==> config.mk <==
export PLATFORM = ihp-sg13g2
export DESIGN_NAME = multicycle_control
export DESIGN_NICKNAME = d
export VERILOG_FILES = /design/src/rtl/multicycle_control.sv
export SDC_FILE = /design/constraint.sdc
export NUM_CORES = 1
export LEC_CHECK = 0
export ABC_AREA = 1
export BUFFER_PORTS_ARGS = -buffer_cell sg13g2_buf_2
export CAP_MARGIN = 20
export CORE_AREA = 18 18 81 84
export DETAILED_ROUTE_END_ITERATION = 10
export DIE_AREA = 0 0 99 102
export PLACE_DENSITY = 0.81
export SLEW_MARGIN = 5
export SYNTH_ARGS = -nofsm -noshare
export SYNTH_HDL_FRONTEND = slang
export SYNTH_SLANG_ARGS = --single-unit
export TNS_END_PERCENT = 30
==> constraint.sdc <==
create_clock -name clk -period 1.4 [get_ports clk]
set_clock_uncertainty 0.2 [all_clocks]
set_input_delay 0.28 -clock clk [delete_from_list [all_inputs] [get_ports clk]]
set_output_delay 0.28 -clock clk [all_outputs]
set_load 0.03 [all_outputs]
==> src/rtl/multicycle_control.sv <==
// ---------------------------------------------------------------------------
// multicycle_control
//
// Moore sequencer for the multi-cycle MIPS datapath. It steps one instruction
// through FETCH, DECODE, EXECUTE, MEMORY and WRITEBACK over a single unified
// memory port. The sequencer waits on the memory ready handshake and traps on
// an undecodable opcode or when a memory access times out.
//
// Parameters:
//   MEM_TIMEOUT   maximum wait cycles held in a memory state before trapping
//                 (0 disables the timeout)
//
// Optional feature macro:
//   MCTRL_JUMP_EN when defined, opcode 0x02 (j) decodes to the JUMP state;
//                 otherwise 0x02 is illegal and traps.
//
// Ports:
//   clk            system clock, rising edge
//   reset          asynchronous, active-high reset
//   opcode[5:0]    IR[31:26], valid from the DECODE cycle onward
//   mem_ready      memory completed the current access this cycle
//   pc_write       unconditional PC load
//   pc_write_cond  PC load if ALU zero
//   pc_source[1:0] 00 ALU result, 01 ALUOut, 10 jump target
//   i_or_d         memory address select: 0 PC, 1 ALUOut
//   mem_read       memory read request
//   mem_write      memory write request
//   mem_size[1:0]  00 word, 01 half signed, 10 half unsigned
//   ir_write       IR load enable
//   reg_dst        1 = rd, 0 = rt
//   mem_to_reg     1 = MDR to register file
//   reg_write      register file write enable
//   alu_src_a      0 PC, 1 register A
//   alu_src_b[1:0] 00 B, 01 const 4, 10 sext imm, 11 sext imm << 2
//   alu_op[1:0]    00 add, 01 sub/compare, 10 funct field
//   state[3:0]     current state encoding
//   instr_done     one-cycle pulse on an instruction's final cycle
//   illegal_op     high in TRAP when the cause is an undecodable opcode
//   mem_timeout    high in TRAP when the cause is a memory timeout
// ---------------------------------------------------------------------------
module multicycle_control #(
  parameter int MEM_TIMEOUT = 16
) (
  input  logic       clk,
  input  logic       reset,
  input  logic [5:0] opcode,
  input  logic       mem_ready,
  output logic       pc_write,
  output logic       pc_write_cond,
  output logic [1:0] pc_source,
  output logic       i_or_d,
  output logic       mem_read,
  output logic       mem_write,
  output logic [1:0] mem_size,
  output logic       ir_write,
  output logic       reg_dst,
  output logic       mem_to_reg,
  output logic       reg_write,
  output logic       alu_src_a,
  output logic [1:0] alu_src_b,
  output logic [1:0] alu_op,
  output logic [3:0] state,
  output logic       instr_done,
  output logic       illegal_op,
  output logic       mem_timeout
);

  typedef enum logic [3:0] {
    S_FETCH    = 4'd0,
    S_DECODE   = 4'd1,
    S_MEM_ADDR = 4'd2,
    S_MEM_RD   = 4'd3,
    S_MEM_WB   = 4'd4,
    S_MEM_WR   = 4'd5,
    S_EXEC_R   = 4'd6,
    S_R_WB     = 4'd7,
    S_EXEC_I   = 4'd8,
    S_I_WB     = 4'd9,
    S_BRANCH   = 4'd10,
    S_JUMP     = 4'd11,
    S_TRAP     = 4'd12
  } state_t;

  localparam logic [5:0] OP_RTYPE = 6'h00;
  localparam logic [5:0] OP_ADDI  = 6'h08;
  localparam logic [5:0] OP_LW    = 6'h23;
  localparam logic [5:0] OP_LH    = 6'h21;
  localparam logic [5:0] OP_LHU   = 6'h25;
  localparam logic [5:0] OP_SW    = 6'h2B;
  localparam logic [5:0] OP_BEQ   = 6'h04;
`ifdef MCTRL_JUMP_EN
  localparam logic [5:0] OP_J     = 6'h02;
`endif

  localparam int CW = (MEM_TIMEOUT < 1) ? 1 : $clog2(MEM_TIMEOUT + 1);
  localparam logic [CW-1:0] TIMEOUT_VAL = CW'(MEM_TIMEOUT);
  localparam bit TIMEOUT_EN = (MEM_TIMEOUT != 0);

  state_t        state_q;
  logic [5:0]    op_q;
  logic [CW-1:0] wait_cnt;
  logic          trap_illegal;
  logic          mem_state;
  logic          timed_out;

  // Load width follows the latched opcode so the IR may change after DECODE.
  function automatic logic [1:0] load_size(input logic [5:0] op);
    case (op)
      OP_LH:   load_size = 2'b01;
      OP_LHU:  load_size = 2'b10;
      default: load_size = 2'b00;
    endcase
  endfunction

  assign mem_state = (state_q == S_FETCH) || (state_q == S_MEM_RD) ||
                     (state_q == S_MEM_WR);
  // A ready on the same cycle as the limit wins over the timeout.
  assign timed_out = TIMEOUT_EN && mem_state && !mem_ready &&
                     (wait_cnt == TIMEOUT_VAL);

  // State, latched opcode, wait counter and trap cause. The counter runs only
  // while a memory state holds, so any state change clears it on entry.
  always_ff @(posedge clk or posedge reset) begin
    if (reset) begin
      state_q      <= S_FETCH;
      op_q         <= '0;
      wait_cnt     <= '0;
      trap_illegal <= 1'b0;
    end else begin
      if (TIMEOUT_EN && mem_state && !mem_ready && !timed_out)
        wait_cnt <= wait_cnt + CW'(1);
      else
        wait_cnt <= '0;

      case (state_q)
        S_FETCH: begin
          if (mem_ready) begin
            state_q <= S_DECODE;
          end else if (timed_out) begin
            state_q      <= S_TRAP;
            trap_illegal <= 1'b0;
          end
        end
        S_DECODE: begin
          op_q <= opcode;
          case (opcode)
            OP_RTYPE:                   state_q <= S_EXEC_R;
            OP_ADDI:                    state_q <= S_EXEC_I;
            OP_LW, OP_LH, OP_LHU, OP_SW: state_q <= S_MEM_ADDR;
            OP_BEQ:                     state_q <= S_BRANCH;
`ifdef MCTRL_JUMP_EN
            OP_J:                       state_q <= S_JUMP;
`endif
            default: begin
              state_q      <= S_TRAP;
              trap_illegal <= 1'b1;
            end
          endcase
        end
        S_MEM_ADDR: state_q <= (op_q == OP_SW) ? S_MEM_WR : S_MEM_RD;
        S_MEM_RD: begin
          if (mem_ready) begin
            state_q <= S_MEM_WB;
          end else if (timed_out) begin
            state_q      <= S_TRAP;
            trap_illegal <= 1'b0;
          end
        end
        S_MEM_WR: begin
          if (mem_ready) begin
            state_q <= S_FETCH;
          end else if (timed_out) begin
            state_q      <= S_TRAP;
            trap_illegal <= 1'b0;
          end
        end
        S_EXEC_R: state_q <= S_R_WB;
        S_EXEC_I: state_q <= S_I_WB;
        default:  state_q <= S_FETCH;
      endcase
    end
  end

  assign state = state_q;

  // Moore decode of the control word. Outputs are forced low while reset is
  // held so an aborted instruction cannot issue any further writes.
  always_comb begin
    pc_write      = 1'b0;
    pc_write_cond = 1'b0;
    pc_source     = 2'b00;
    i_or_d        = 1'b0;
    mem_read      = 1'b0;
    mem_write     = 1'b0;
    mem_size      = 2'b00;
    ir_write      = 1'b0;
    reg_dst       = 1'b0;
    mem_to_reg    = 1'b0;
    reg_write     = 1'b0;
    alu_src_a     = 1'b0;
    alu_src_b     = 2'b00;
    alu_op        = 2'b00;
    instr_done    = 1'b0;
    illegal_op    = 1'b0;
    mem_timeout   = 1'b0;
    if (!reset) begin
      case (state_q)
        S_FETCH: begin
          mem_read  = 1'b1;
          alu_src_b = 2'b01;
          ir_write  = mem_ready;
          pc_write  = mem_ready;
        end
        S_DECODE: begin
          alu_src_b = 2'b11;
        end
        S_MEM_ADDR: begin
          alu_src_a = 1'b1;
          alu_src_b = 2'b10;
        end
        S_MEM_RD: begin
          mem_read = 1'b1;
          i_or_d   = 1'b1;
          mem_size = load_size(op_q);
        end
        S_MEM_WB: begin
          mem_to_reg = 1'b1;
          reg_write  = 1'b1;
          mem_size   = load_size(op_q);
          instr_done = 1'b1;
        end
        S_MEM_WR: begin
          mem_write  = 1'b1;
          i_or_d     = 1'b1;
          instr_done = mem_ready;
        end
        S_EXEC_R: begin
          alu_src_a = 1'b1;
          alu_op    = 2'b10;
        end
        S_R_WB: begin
          reg_dst    = 1'b1;
          reg_write  = 1'b1;
          instr_done = 1'b1;
        end
        S_EXEC_I: begin
          alu_src_a = 1'b1;
          alu_src_b = 2'b10;
        end
        S_I_WB: begin
          reg_write  = 1'b1;
          instr_done = 1'b1;
        end
        S_BRANCH: begin
          alu_src_a     = 1'b1;
          alu_op        = 2'b01;
          pc_write_cond = 1'b1;
          pc_source     = 2'b01;
          instr_done    = 1'b1;
        end
`ifdef MCTRL_JUMP_EN
        S_JUMP: begin
          pc_write   = 1'b1;
          pc_source  = 2'b10;
          instr_done = 1'b1;
        end
`endif
        S_TRAP: begin
          illegal_op  = trap_illegal;
          mem_timeout = !trap_illegal;
        end
        default: ;
      endcase
    end
  end

endmodule

After elaboration in Yosys (flattened, before gate mapping). Index checks and enable logic that the tools add are counted.

Bits in registers: 16. Input bits: 9. Output and inout port bits: 25. Word-level logic and storage cells: 96.

Add/sub/neg operators: 1. Equal/unequal tests: 24. Multiplexer cells: 45. Reduce and logical (&&, ||, !) cells: 22.

Operator list (number): $eq 6x6->1 const B (7); $mux 1 (28); $pmux 4 s7 (1); $eq 4x3->1 const B (4); $eq 4x4->1 const B (4); $mux 4 (4); $pmux 4 s4 (1); $reduce_or 4->1 (3); $eq 4x2->1 const B (2); $mux 2 (4); $pmux 2 s2 (2); $reduce_or 2->1 (4); $reduce_or 7->1 (1); $eq 6x3->1 const B (1); $eq 6x4->1 const B (1); $logic_not 6->1 (1); $pmux 2 s3 (1); $reduce_or 3->1 (2); $add 5x1->5 const B (1); $eq 5x5->1 const B (1); $mux 5 (1); $eq 4x1->1 const B (1); $logic_not 4->1 (1); $ne 2x2->1 const B (2); 8 further kinds (14).

Logic depth before layout (Yosys ltp). Gate-level depths: netlist (run 1).

Word-level depth: 8. Depth in mapped cells: 10. Gate-level depth less buffers: 10.

Worst setup path before layout (run 1). OpenSTA, ideal clock, no wires.

Path kind: register -> output. Start point: reg state_q[1], in the netlist state[1]. End point: out alu_src_a. Arrival time: 1.177 ns. Data required time: 0.920 ns. Path slack: -0.257 ns. Stages on the path, launching flop included: 6. Path buffers: 0. Path through: dfrbpq_1 -> inv_1 -> nor2_1 -> inv_1 -> nor3_1 -> a21o_1.

Word-level cells in the longest chain between the ends: 4. Elaborated cells on any way between the ends: 7. Classes of those cells: eq/ne (4); mux (2); reduce/logical (1).

Ends and longest elaborated chain: start, declared (RTL line 99) `state_t state_q;`; start signal, assigned (RTL line 160) `S_MEM_ADDR: state_q <= (op_q == OP_SW) ? S_MEM_WR : S_MEM_RD;`; $eq 4x4->1, or another cell as far along (RTL line 207) `case (state_q)`; $reduce_or 4->1 (no line) *; $mux 1 * (RTL line 207); $mux 1 * (RTL line 206) `if (!reset) begin`; end, declared (RTL line 59) `output logic alu_src_a,`.

Every way passes the cells marked *; elsewhere a longest branch is shown, timed or not.

Final worst setup path (run 1).
Start point: reg state_q[0], in the netlist state[0]. End point: out alu_src_a.

Same word-level chain as after synthesis.

==> results of run 1 <==
[cell type report]
| type | instances | area (um^2) | area share |
|---|---|---|---|
| Clock buffer | 5 | 45.4 | 0.0171 |
| Tie cell | 1 | 7.26 | 0.00274 |
| Multi-Input combinational cell | 109 | 1040 | 0.394 |
| Inverter | 32 | 212 | 0.0802 |
| Timing Repair Buffer | 59 | 548 | 0.207 |
| Sequential cell | 16 | 791 | 0.299 |
[layer usage]
layer / vias up / routed length, um
Metal5: - / 0
Metal4: 0 / 370
Metal3: 64 / 1870
Metal2: 574 / 2610
Metal1: 640 / -
[synthesized netlist by cell type, drive strengths merged, types with 2 or more instances]
cell type  instances
inv               32
nor2              32
nand2             25
dfrbpq            16
nor3              10
a21oi              9
o21ai              9
buf                6
nand4              6
nand3              5
nand2b             4
a21o               2
mux2               2
nor2b              2
[stage by stage]
stage                      util  std cells  setup TNS, ns
after global routing      0.660        222          -2.04
after CTS                 0.635        217         -0.194
after detailed placement  0.575        200              0
final                     0.660        222         -0.474
after floorplan               -        164         -0.169
after global placement    0.575        200              0
[registers in the layout, summed over array words and instances (netlist names)]
| name | flops |
|---|---|
| state | 4 |
| wait_cnt | 5 |
| op_q | 6 |
| trap_illegal | 1 |
[worst max-delay path, cell delays in order, from the launching register on]
cell,delay [ns]
dfrbpq_2,0.22
nor2_2,0.13
nor2b_2,0.16
nor2_2,0.06
nand2_2,0.03
a21o_1,0.12
buf_8,0.09
[power by group through the flow]
stage | clock (W) | combinational, W | sequential, W
floorplan | 0 | 0.000468 | 0.000912
global route | 0.000194 | 0.00101 | 0.000904
CTS | 0.000172 | 0.000842 | 0.000887
finish | 0.000166 | 0.000921 | 0.000893
global placement | 0 | 0.000691 | 0.000886
detailed placement | 0 | 0.000714 | 0.000889
[worst paths after layout]
kind,cells after the start,slack [ns],from,end
max in group asynchronous,4,0.32,reset,op_q[5]
max reg2reg,9,0.06,state[3],op_q[2]
min in group asynchronous,3,0.44,reset,state[2]
min,3,0.07,opcode[4],op_q[4]
max,6,-0.07,state[0],alu_src_a
min reg2reg,1,0.07,wait_cnt[0],wait_cnt[0]
[placed cells by master, fill, tap and decap left out, drive strengths merged, types with 5 or more instances in the layout]
master | netlist | final
nor3 | 10 | 10
a21oi | 9 | 9
buf | 6 | 64
dfrbpq | 16 | 16
nand4 | 6 | 6
nor2 | 32 | 32
inv | 32 | 32
nand3 | 5 | 5
o21ai | 9 | 9
nand2 | 25 | 25
[repair_timing]
action	4_1_cts	5_1_grt
setup endpoints to repair	15	26
cloned	0	0
setup buffers	12	5
pin swaps	11	10
gates resized for setup	30	16
[cells by family after synthesis]
| family | after synthesis | share of synthesized area |
|---|---|---|
| xor gates and xnor gates | 1 | 0.00738 |
| AOI/OAI and AO/OA | 20 | 0.0959 |
| and+or+nand+nor | 86 | 0.363 |
| muxes | 2 | 0.0185 |
| other | 1 | 0.00369 |
| DFF | 16 | 0.399 |
| buffers and inverters | 38 | 0.113 |
==> impl_metrics.tcl, run 1 <==
set metrics [dict create \
    clk_pin_slew_worst_paths_ns 0.05 \
    rows 17 \
    pwr-share-comb 0.465 \
    cts_tree "built" \
    route.detailed.drc 0 \
    worstPathArrival_ns 0.99 \
    peakVddDrop_mv 5.54 \
    n_fill_cell 201 \
    dominantRegCellSynth "dfrbpq_1" \
    via_per_inst 5.76 \
    overflow 0 \
    metal3_usage 0.0977 \
    outcome "finished with violations" \
    worst-path-max-fanout 5 \
    syn_nets 173 \
    fin_ws_ns -0.0744 \
    period_needed_ns 1.47 \
    finalPower_w 0.00198 \
    violations "setup timing" \
    fin_area_um2 2650 \
    drive_above_1_share 0.387 \
    drtAntennaViolNets 0 \
    placed_area_um2 2300 \
    required_ns 0.92 \
    holdCritPathClass "input port to flop" \
    yosys_register_bits 16 \
    grt_util_metal4 0.00141 \
    switching_share 0.363 \
    via_count 1278 \
    drtPass1Iterations 4 \
    postCtsHoldBufs 0 \
    netlist.area_leader.share 0.399 \
    cts_buffers 5 \
    dp_hpwl_um 3580 \
    antenna_found_initial 0 \
    rsz0062_at_grt "yes" \
    netlist_area_um2 1970 \
    grt_pass1_wl_um 7580 \
    drv_slew 0 \
    power.internal_w 0.00126 \
    clock_power_share 0.084 \
    cts_root_buf "buf_2" \
    top_usage_layer "Metal2" \
    p_leak_nw 103 \
    clk_latency_ns 0.18 \
    hold_viol 0 \
    io_buffers 32 \
    cts_buffer_depth 2 \
    max_cap_violations 0 \
    endpoint_kind "output pin" \
    synth_cell_type_count 22 \
    seqPwrFrac 0.451 \
    hold_ws_ns 0.0736 \
    syn_area_per_cell_um2 12.0 \
    drt-total-wl_um 4850 \
    tapCellCount 0 \
    die_x_um 99 \
    fin_nets 233 \
    wl_per_cell_um 21.8 \
    syn_inst 164 \
    grt_pass1_vias 1205 \
    slew_headroom 0.922 \
    clock-sinks 16 \
    seq_area_frac_synth 0.399 \
    drtIter0Drc 94 \
    drv_fanout 0 \
    grt_max_degree 9 \
    setup_violations 11 \
    diodes 0 \
    p_switching_w 0.000719 \
    core_um2 4010 \
    fin_crit_sh 1.05 \
    place.gp.congestion 0.504 \
    place_ws_ns 0.0250 \
    syn_to_final_growth_pct 34.6 \
    powerDensity_nw_per_um2 748 \
    crit_type "flop to output pin" \
    synthTopCellsByArea "dfrbpq_1 40%, nor2_1 10%, inv_1 8.6%, nand2_1 8.5%, nor3_1 4.6%" \
    htreeDepth 2 \
    grtUsageTotal 0.0684 \
    worst_pin_slew_ns 0.196 \
    ys.warnings.count 1 \
    fp.dieH_um 102 \
    yosysTopAreaCell "dfrbpq_1" \
    die_area_um2 10100 \
    initial_core_util 0.490 \
    pin_count 34 \
    start_kind "flop" \
    grt_util_metal2 0.183 \
    fmax_mhz 678 \
]
Power figures use the tool's default switching activity.
==> run 2, diff against run 1 <==
Settings changed: CELL_PAD_IN_SITES_DETAIL_PLACEMENT from default to 1, CELL_PAD_IN_SITES_GLOBAL_PLACEMENT from default to 1, CORE_AREA 18 18 81 84 to 18 18 91 94, DIE_AREA 0 0 99 102 to 0 0 109 112, PLACE_DENSITY 0.81 to 0.82.
==> run 2 against run 1 <==
  * The flow still finishes with violations (setup timing)
  * Largest cell class unchanged
  * Maximum frequency is 1.3% lower
  * Sequential share of layout area is 1.2 points lower
  * Wire length is 24% higher
  * Critical endpoint is now i_or_d
  * Global-route usage hardly changed
  * Clock power is 45% higher
  * Sequential power hardly changed
==> impl_metrics.tcl, run 2 (synthesis results as in run 1) <==
set metrics [dict create \
    wl_per_cell_um 26.4 \
    hold_viol 0 \
    worstPathArrival_ns 1.01 \
    place.gp.congestion 0.510 \
    via_per_inst 5.86 \
    power.internal_w 0.00135 \
    fin_ws_ns -0.0940 \
    grtUsageTotal 0.0687 \
    clock_power_share 0.114 \
    worst_pin_slew_ns 0.210 \
    via_count 1335 \
    powerDensity_nw_per_um2 764 \
    die_area_um2 12200 \
    required_ns 0.92 \
    fin_area_um2 2760 \
    violations "setup timing" \
    holdCritPathClass "flop to flop" \
    placed_area_um2 2340 \
    drtAntennaViolNets 0 \
    core_um2 5210 \
    io_buffers 32 \
    rows 19 \
    period_needed_ns 1.49 \
    largest_register_ffs 6 \
    p_switching_w 0.000762 \
    initial_core_util 0.378 \
    grt_pass1_wl_um 9060 \
    drt-total-wl_um 6020 \
    clk_pin_slew_worst_paths_ns 0.04 \
    n_fill_cell 395 \
    critPathBufInv 4 \
    fin_crit_sh 1.07 \
    start_kind "flop" \
    drt-metal2-wl_um 3460 \
    place_ws_ns 0.0121 \
    tapCellCount 0 \
    drtPass1Iterations 4 \
    critical_path.max_stage_delay_ns 0.22 \
    drive_above_1_share 0.390 \
    dr_wl_metal3_um 2170 \
    fmax_mhz 669 \
    drv_fanout 0 \
    seqPwrFrac 0.424 \
    layout_commonest_cell "buf_2" \
    cp_cell_sequence "inv_2 -> nor2_2 -> buf_2 -> nand2_2 -> buf_2 -> a21oi_1 -> buf_2" \
    clk_latency_ns 0.19 \
    pin_count 34 \
    p_leak_nw 144 \
    fin_nets 239 \
    critPathSlowestCell "dfrbpq_2" \
    regArea_um2 791 \
    critPathTopFamily "buffers and inverters" \
    clock-sinks 16 \
    worst_path_most_repeated_cell "buf_2" \
    fp.dieH_um 112 \
    peakVddDrop_mv 5.78 \
    endpoint_kind "output pin" \
    largest-register "op_q" \
    cts_buffers 5 \
    finalPower_w 0.00211 \
    drv_slew 0 \
    die_x_um 109 \
    syn_to_final_growth_pct 40.4 \
    pwr-share-comb 0.462 \
    max_cap_violations 0 \
    cts_buffer_depth 2 \
    overflow 0 \
    grt_max_degree 9 \
    antenna_found_initial 0 \
    route.detailed.drc 0 \
    outcome "finished with violations" \
    worst-path-max-fanout 4 \
    tns_ns -1.25 \
    final_util 0.530 \
    rsz0062_at_grt "yes" \
    dp_hpwl_um 4240 \
    cts_root_buf "buf_4" \
    crit_type "flop to output pin" \
    switching_share 0.361 \
    multi_input_area_um2 1050 \
    wl_metal4_um 365 \
    grt_pass1_vias 1329 \
    rrSetupSlack_ns -0.08 \
    htreeDepth 2 \
    drtIter0Drc 55 \
    slew_headroom 0.916 \
    cts_tree "built" \
    diodes 0 \
    setup_violations 22 \
    layout_common_cells "33 x buf_2, 24 x buf_1, 20 x inv_1, 20 x nand2_1, 18 x nor2_1" \
]
run 2: area by class of cell:
type | count | share of cell area
Tie cell | 1 | 0.00263
Clock buffer | 5 | 0.0263
Multi-Input combinational cell | 109 | 0.379
Sequential cell | 16 | 0.286
Timing Repair Buffer | 65 | 0.233
Inverter | 32 | 0.0723
run 2: metrics by stage:
step,hold WS [ns],cells
after floorplan,0.0457,164
after global placement,0.0572,205
after detailed placement,0.0602,205
after CTS,0.0712,223
after global routing,0.0743,228
final,0.0710,228
run 2: worst register-to-register path: cells and delay by family (launching register included):
kind | cells | stage delay (ns)
AO/OA/AOI/OAI | 1 | 0.11
buffers and inverters | 4 | 0.31
flip-flops | 1 | 0.22
AND/OR/NAND/NOR | 6 | 0.54
run 2: metal layers:
layer / vias to the layer above / global-route usage / part of all wire
Metal1: 656 / - / -
Metal2: 618 / 0.201 / 0.58
Metal3: 59 / 0.0904 / 0.36
Metal4: 2 / 0 / 0.061
Metal5: - / 0 / 0.0033
run 2: final timing paths:
kind / from / endpoint / depth (start not counted)
max: state[2] / i_or_d / 7
min: wait_cnt[0] / wait_cnt[0] / 1
max reg2reg: state[2] / state[2] / 11
min reg2reg: wait_cnt[0] / wait_cnt[0] / 1
max in group asynchronous: reset / op_q[5] / 5
min in group asynchronous: reset / wait_cnt[0] / 4
run 2: power by group through the flow:
stage	clock [W]	sequential (W)	combinational [W]
finish	0.000240	0.000896	0.000974
global route	0.000264	0.000909	0.00106
CTS	0.000242	0.000889	0.000887
detailed placement	0	0.000894	0.000733
global placement	0	0.000888	0.000703
floorplan	0	0.000912	0.000468
run 2: repair_timing:
item | in CTS | in global routing
gates resized for setup | 37 | 17
pin swaps | 10 | 12
endpoints found under the setup margin | 17 | 31
setup buffers | 13 | 5
hold buffers | 0 | 0
==> run 3, diff against run 2 <==
Settings changed: ABC_AREA 1 to default, CAP_MARGIN 20 to default, PLACE_DENSITY 0.82 to 0.83.
==> run 3 against run 2 <==
  * The run still ends with setup timing unresolved
  * Clock-buffer cell count up 3
  * Register-to-register slack better by 0.19 ns
  * Sequential power increased by 4.5%
  * Sequential cell count is the same
  * Sequential share of layout area is 0.77 points lower
  * Setup slack gained 0.018 ns
  * Maximum frequency grew 1.2%
  * Die area unchanged
  * Critical path type unchanged
  * Largest cell class unchanged
  * Largest power group unchanged
==> impl_metrics.tcl, run 3 <==
set metrics [dict create \
    grtUsageTotal 0.0605 \
    max_cap_violations 0 \
    via_count 1226 \
    diodes 0 \
    yosysMostFrequentCell "o21ai_1" \
    overflow 0 \
    synthTopCellsByArea "dfrbpq_1 37%, o21ai_1 8.2%, mux2_1 6.9%, nor3_1 5.6%, nor2_1 4.8%" \
    largest-register "op_q" \
    power.internal_w 0.00146 \
    place.gp.congestion 0.479 \
    fin_nets 214 \
    violations "setup timing" \
    worst_path_most_repeated_cell "buf_2" \
    pwr-share-comb 0.469 \
    drtPass1Iterations 4 \
    drive_above_1_share 0.359 \
    syn_area_per_cell_um2 14.2 \
    dp_hpwl_um 3960 \
    fin_crit_sh 1.05 \
    fin_ws_ns -0.0764 \
    antenna_found_initial 0 \
    route.detailed.drc 0 \
    setup_violations 9 \
    critPathBufInv 2 \
    powerDensity_nw_per_um2 795 \
    clk_pin_slew_worst_paths_ns 0.04 \
    wl_per_cell_um 25.4 \
    worst_pin_slew_ns 0.186 \
    yosysTopAreaCell "dfrbpq_1" \
    htreeDepth 2 \
    fp.dieH_um 112 \
    ys.warnings.count 1 \
    core_um2 5210 \
    synthXorXnorAreaFrac 0.0344 \
    grt_max_degree 9 \
    ys_top_cells_by_count "19 x o21ai_1, 16 x dfrbpq_1, 14 x nor2_1, 13 x nor3_1" \
    endpoint_kind "output pin" \
    clock_power_share 0.116 \
    drtIter0Drc 68 \
    n_fill_cell 378 \
    synth-compound-area-share 0.137 \
    p_switching_w 0.000791 \
    layout_commonest_cell "buf_2" \
    critPathTopFamily "flip-flops" \
    fin_area_um2 2840 \
    start_kind "flop" \
    io_buffers 32 \
    critPathSlowestCell "dfrbpq_2" \
    tapCellCount 0 \
    clock-sinks 16 \
    syn_nets 158 \
    clk_latency_ns 0.18 \
    rsz0062_at_grt "yes" \
    hold_ws_ns 0.109 \
    grt_pass1_vias 1269 \
    place_ws_ns 0.0150 \
    seqPwrFrac 0.415 \
    syn_inst 149 \
    synth_simple_gate_area_share 0.311 \
    worst-path-max-fanout 7 \
    yosys_register_bits 16 \
    slew_headroom 0.926 \
    period_needed_ns 1.48 \
    grt_pass1_wl_um 8270 \
    initial_core_util 0.405 \
    worstPathArrival_ns 1.00 \
    synth_comb_area_leader "simple AND/OR/NAND/NOR gates" \
    cts_root_buf "buf_4" \
    tns_ns -0.444 \
    holdCritPathClass "input port to flop" \
    p_leak_nw 142 \
    outcome "finished with violations" \
    pin_count 34 \
    dominantRegCellSynth "dfrbpq_1" \
    multi_input_area_um2 1270 \
    die_area_um2 12200 \
    rows 19 \
    syn_to_final_growth_pct 34.5 \
    cts_buffer_depth 2 \
    drt-total-wl_um 5220 \
    synth_cell_type_count 30 \
    muxShareOfSynthArea 0.0688 \
    seq_area_frac_synth 0.371 \
    fmax_mhz 677 \
    via_per_inst 5.95 \
    peakVddDrop_mv 4.69 \
    hold_viol 0 \
    drtAntennaViolNets 0 \
    cp_cell_sequence "buf_2 -> nor2b_2 -> nand2_2 -> o21ai_1 -> a22oi_1 -> nor2_1 -> buf_2" \
    required_ns 0.92 \
    cts_buffers 5 \
    regArea_um2 791 \
    critical_path.max_stage_delay_ns 0.23 \
    drv_fanout 0 \
    cts_tree "built" \
    crit_type "flop to output pin" \
    finalPower_w 0.00225 \
    die_x_um 109 \
    drv_slew 0 \
    switching_share 0.351 \
    postCtsHoldBufs 0 \
    netlist.area_leader.share 0.371 \
    layout_common_cells "35 x buf_2, 21 x buf_1, 19 x o21ai_1" \
    placed_area_um2 2440 \
    largest_register_ffs 6 \
    netlist_area_um2 2110 \
]
## run 3: worst paths after layout
kind / start / endpoint / slack, ns / cells past startpoint
max in group asynchronous: reset / wait_cnt[4] / 0.29 / 5
max: state[3] / reg_write / -0.08 / 7
min: opcode[3] / op_q[3] / 0.11 / 2
max reg2reg: state[2] / op_q[4] / 0.11 / 6
min in group asynchronous: reset / op_q[2] / 0.26 / 3
min reg2reg: op_q[0] / op_q[0] / 0.12 / 1
## run 3: kinds of logic (layout without fill, tap and decap cells)
logic type	count (synthesis)	after routing
buffers and inverters	20	77
xor gates and xnor gates	5	5
other	1	1
and+or+nand+nor	69	69
AOI/OAI and AO/OA	30	30
DFF	16	16
muxes	8	8
## run 3: routing by layer
layer   wire (um)  track usage  vias to the layer above
Metal1          -            -                      641
Metal2       3140        0.177                      579
Metal3       2020       0.0794                        6
Metal4         59      0.00121                        0
Metal5          0            0                        -
## run 3: power groups by stage
stage	logic [W]	registers [W]	clock network (W)
6_report	0.00106	0.000936	0.000261
5_1_grt	0.00114	0.000954	0.000284
4_1_cts	0.000973	0.000930	0.000267
3_5_place_dp	0.000881	0.000923	0
3_3_place_gp	0.000845	0.000914	0
2_1_floorplan	0.000649	0.000920	0
## run 3: final cells by class
| cell class | instances | area share |
|---|---|---|
| clock buffer | 8 | 0.0332 |
| multi-input combinational | 112 | 0.448 |
| tie | 1 | 0.00256 |
| timing repair buffer | 62 | 0.223 |
| sequential | 16 | 0.279 |
| inverter | 7 | 0.0141 |
## run 3: what timing repair did
action	4_1_cts	5_1_grt
setup endpoints to repair	18	25
hold endpoints to repair	0	0
gates resized for setup	17	21
pin swaps	3	5
setup buffers	7	6
## run 3: stage by stage
step / util / cells
global placement: 0.469 / 187
finish: 0.545 / 206
detailed placement: 0.469 / 187
global route: 0.545 / 206
floorplan: - / 149
CTS: 0.517 / 202
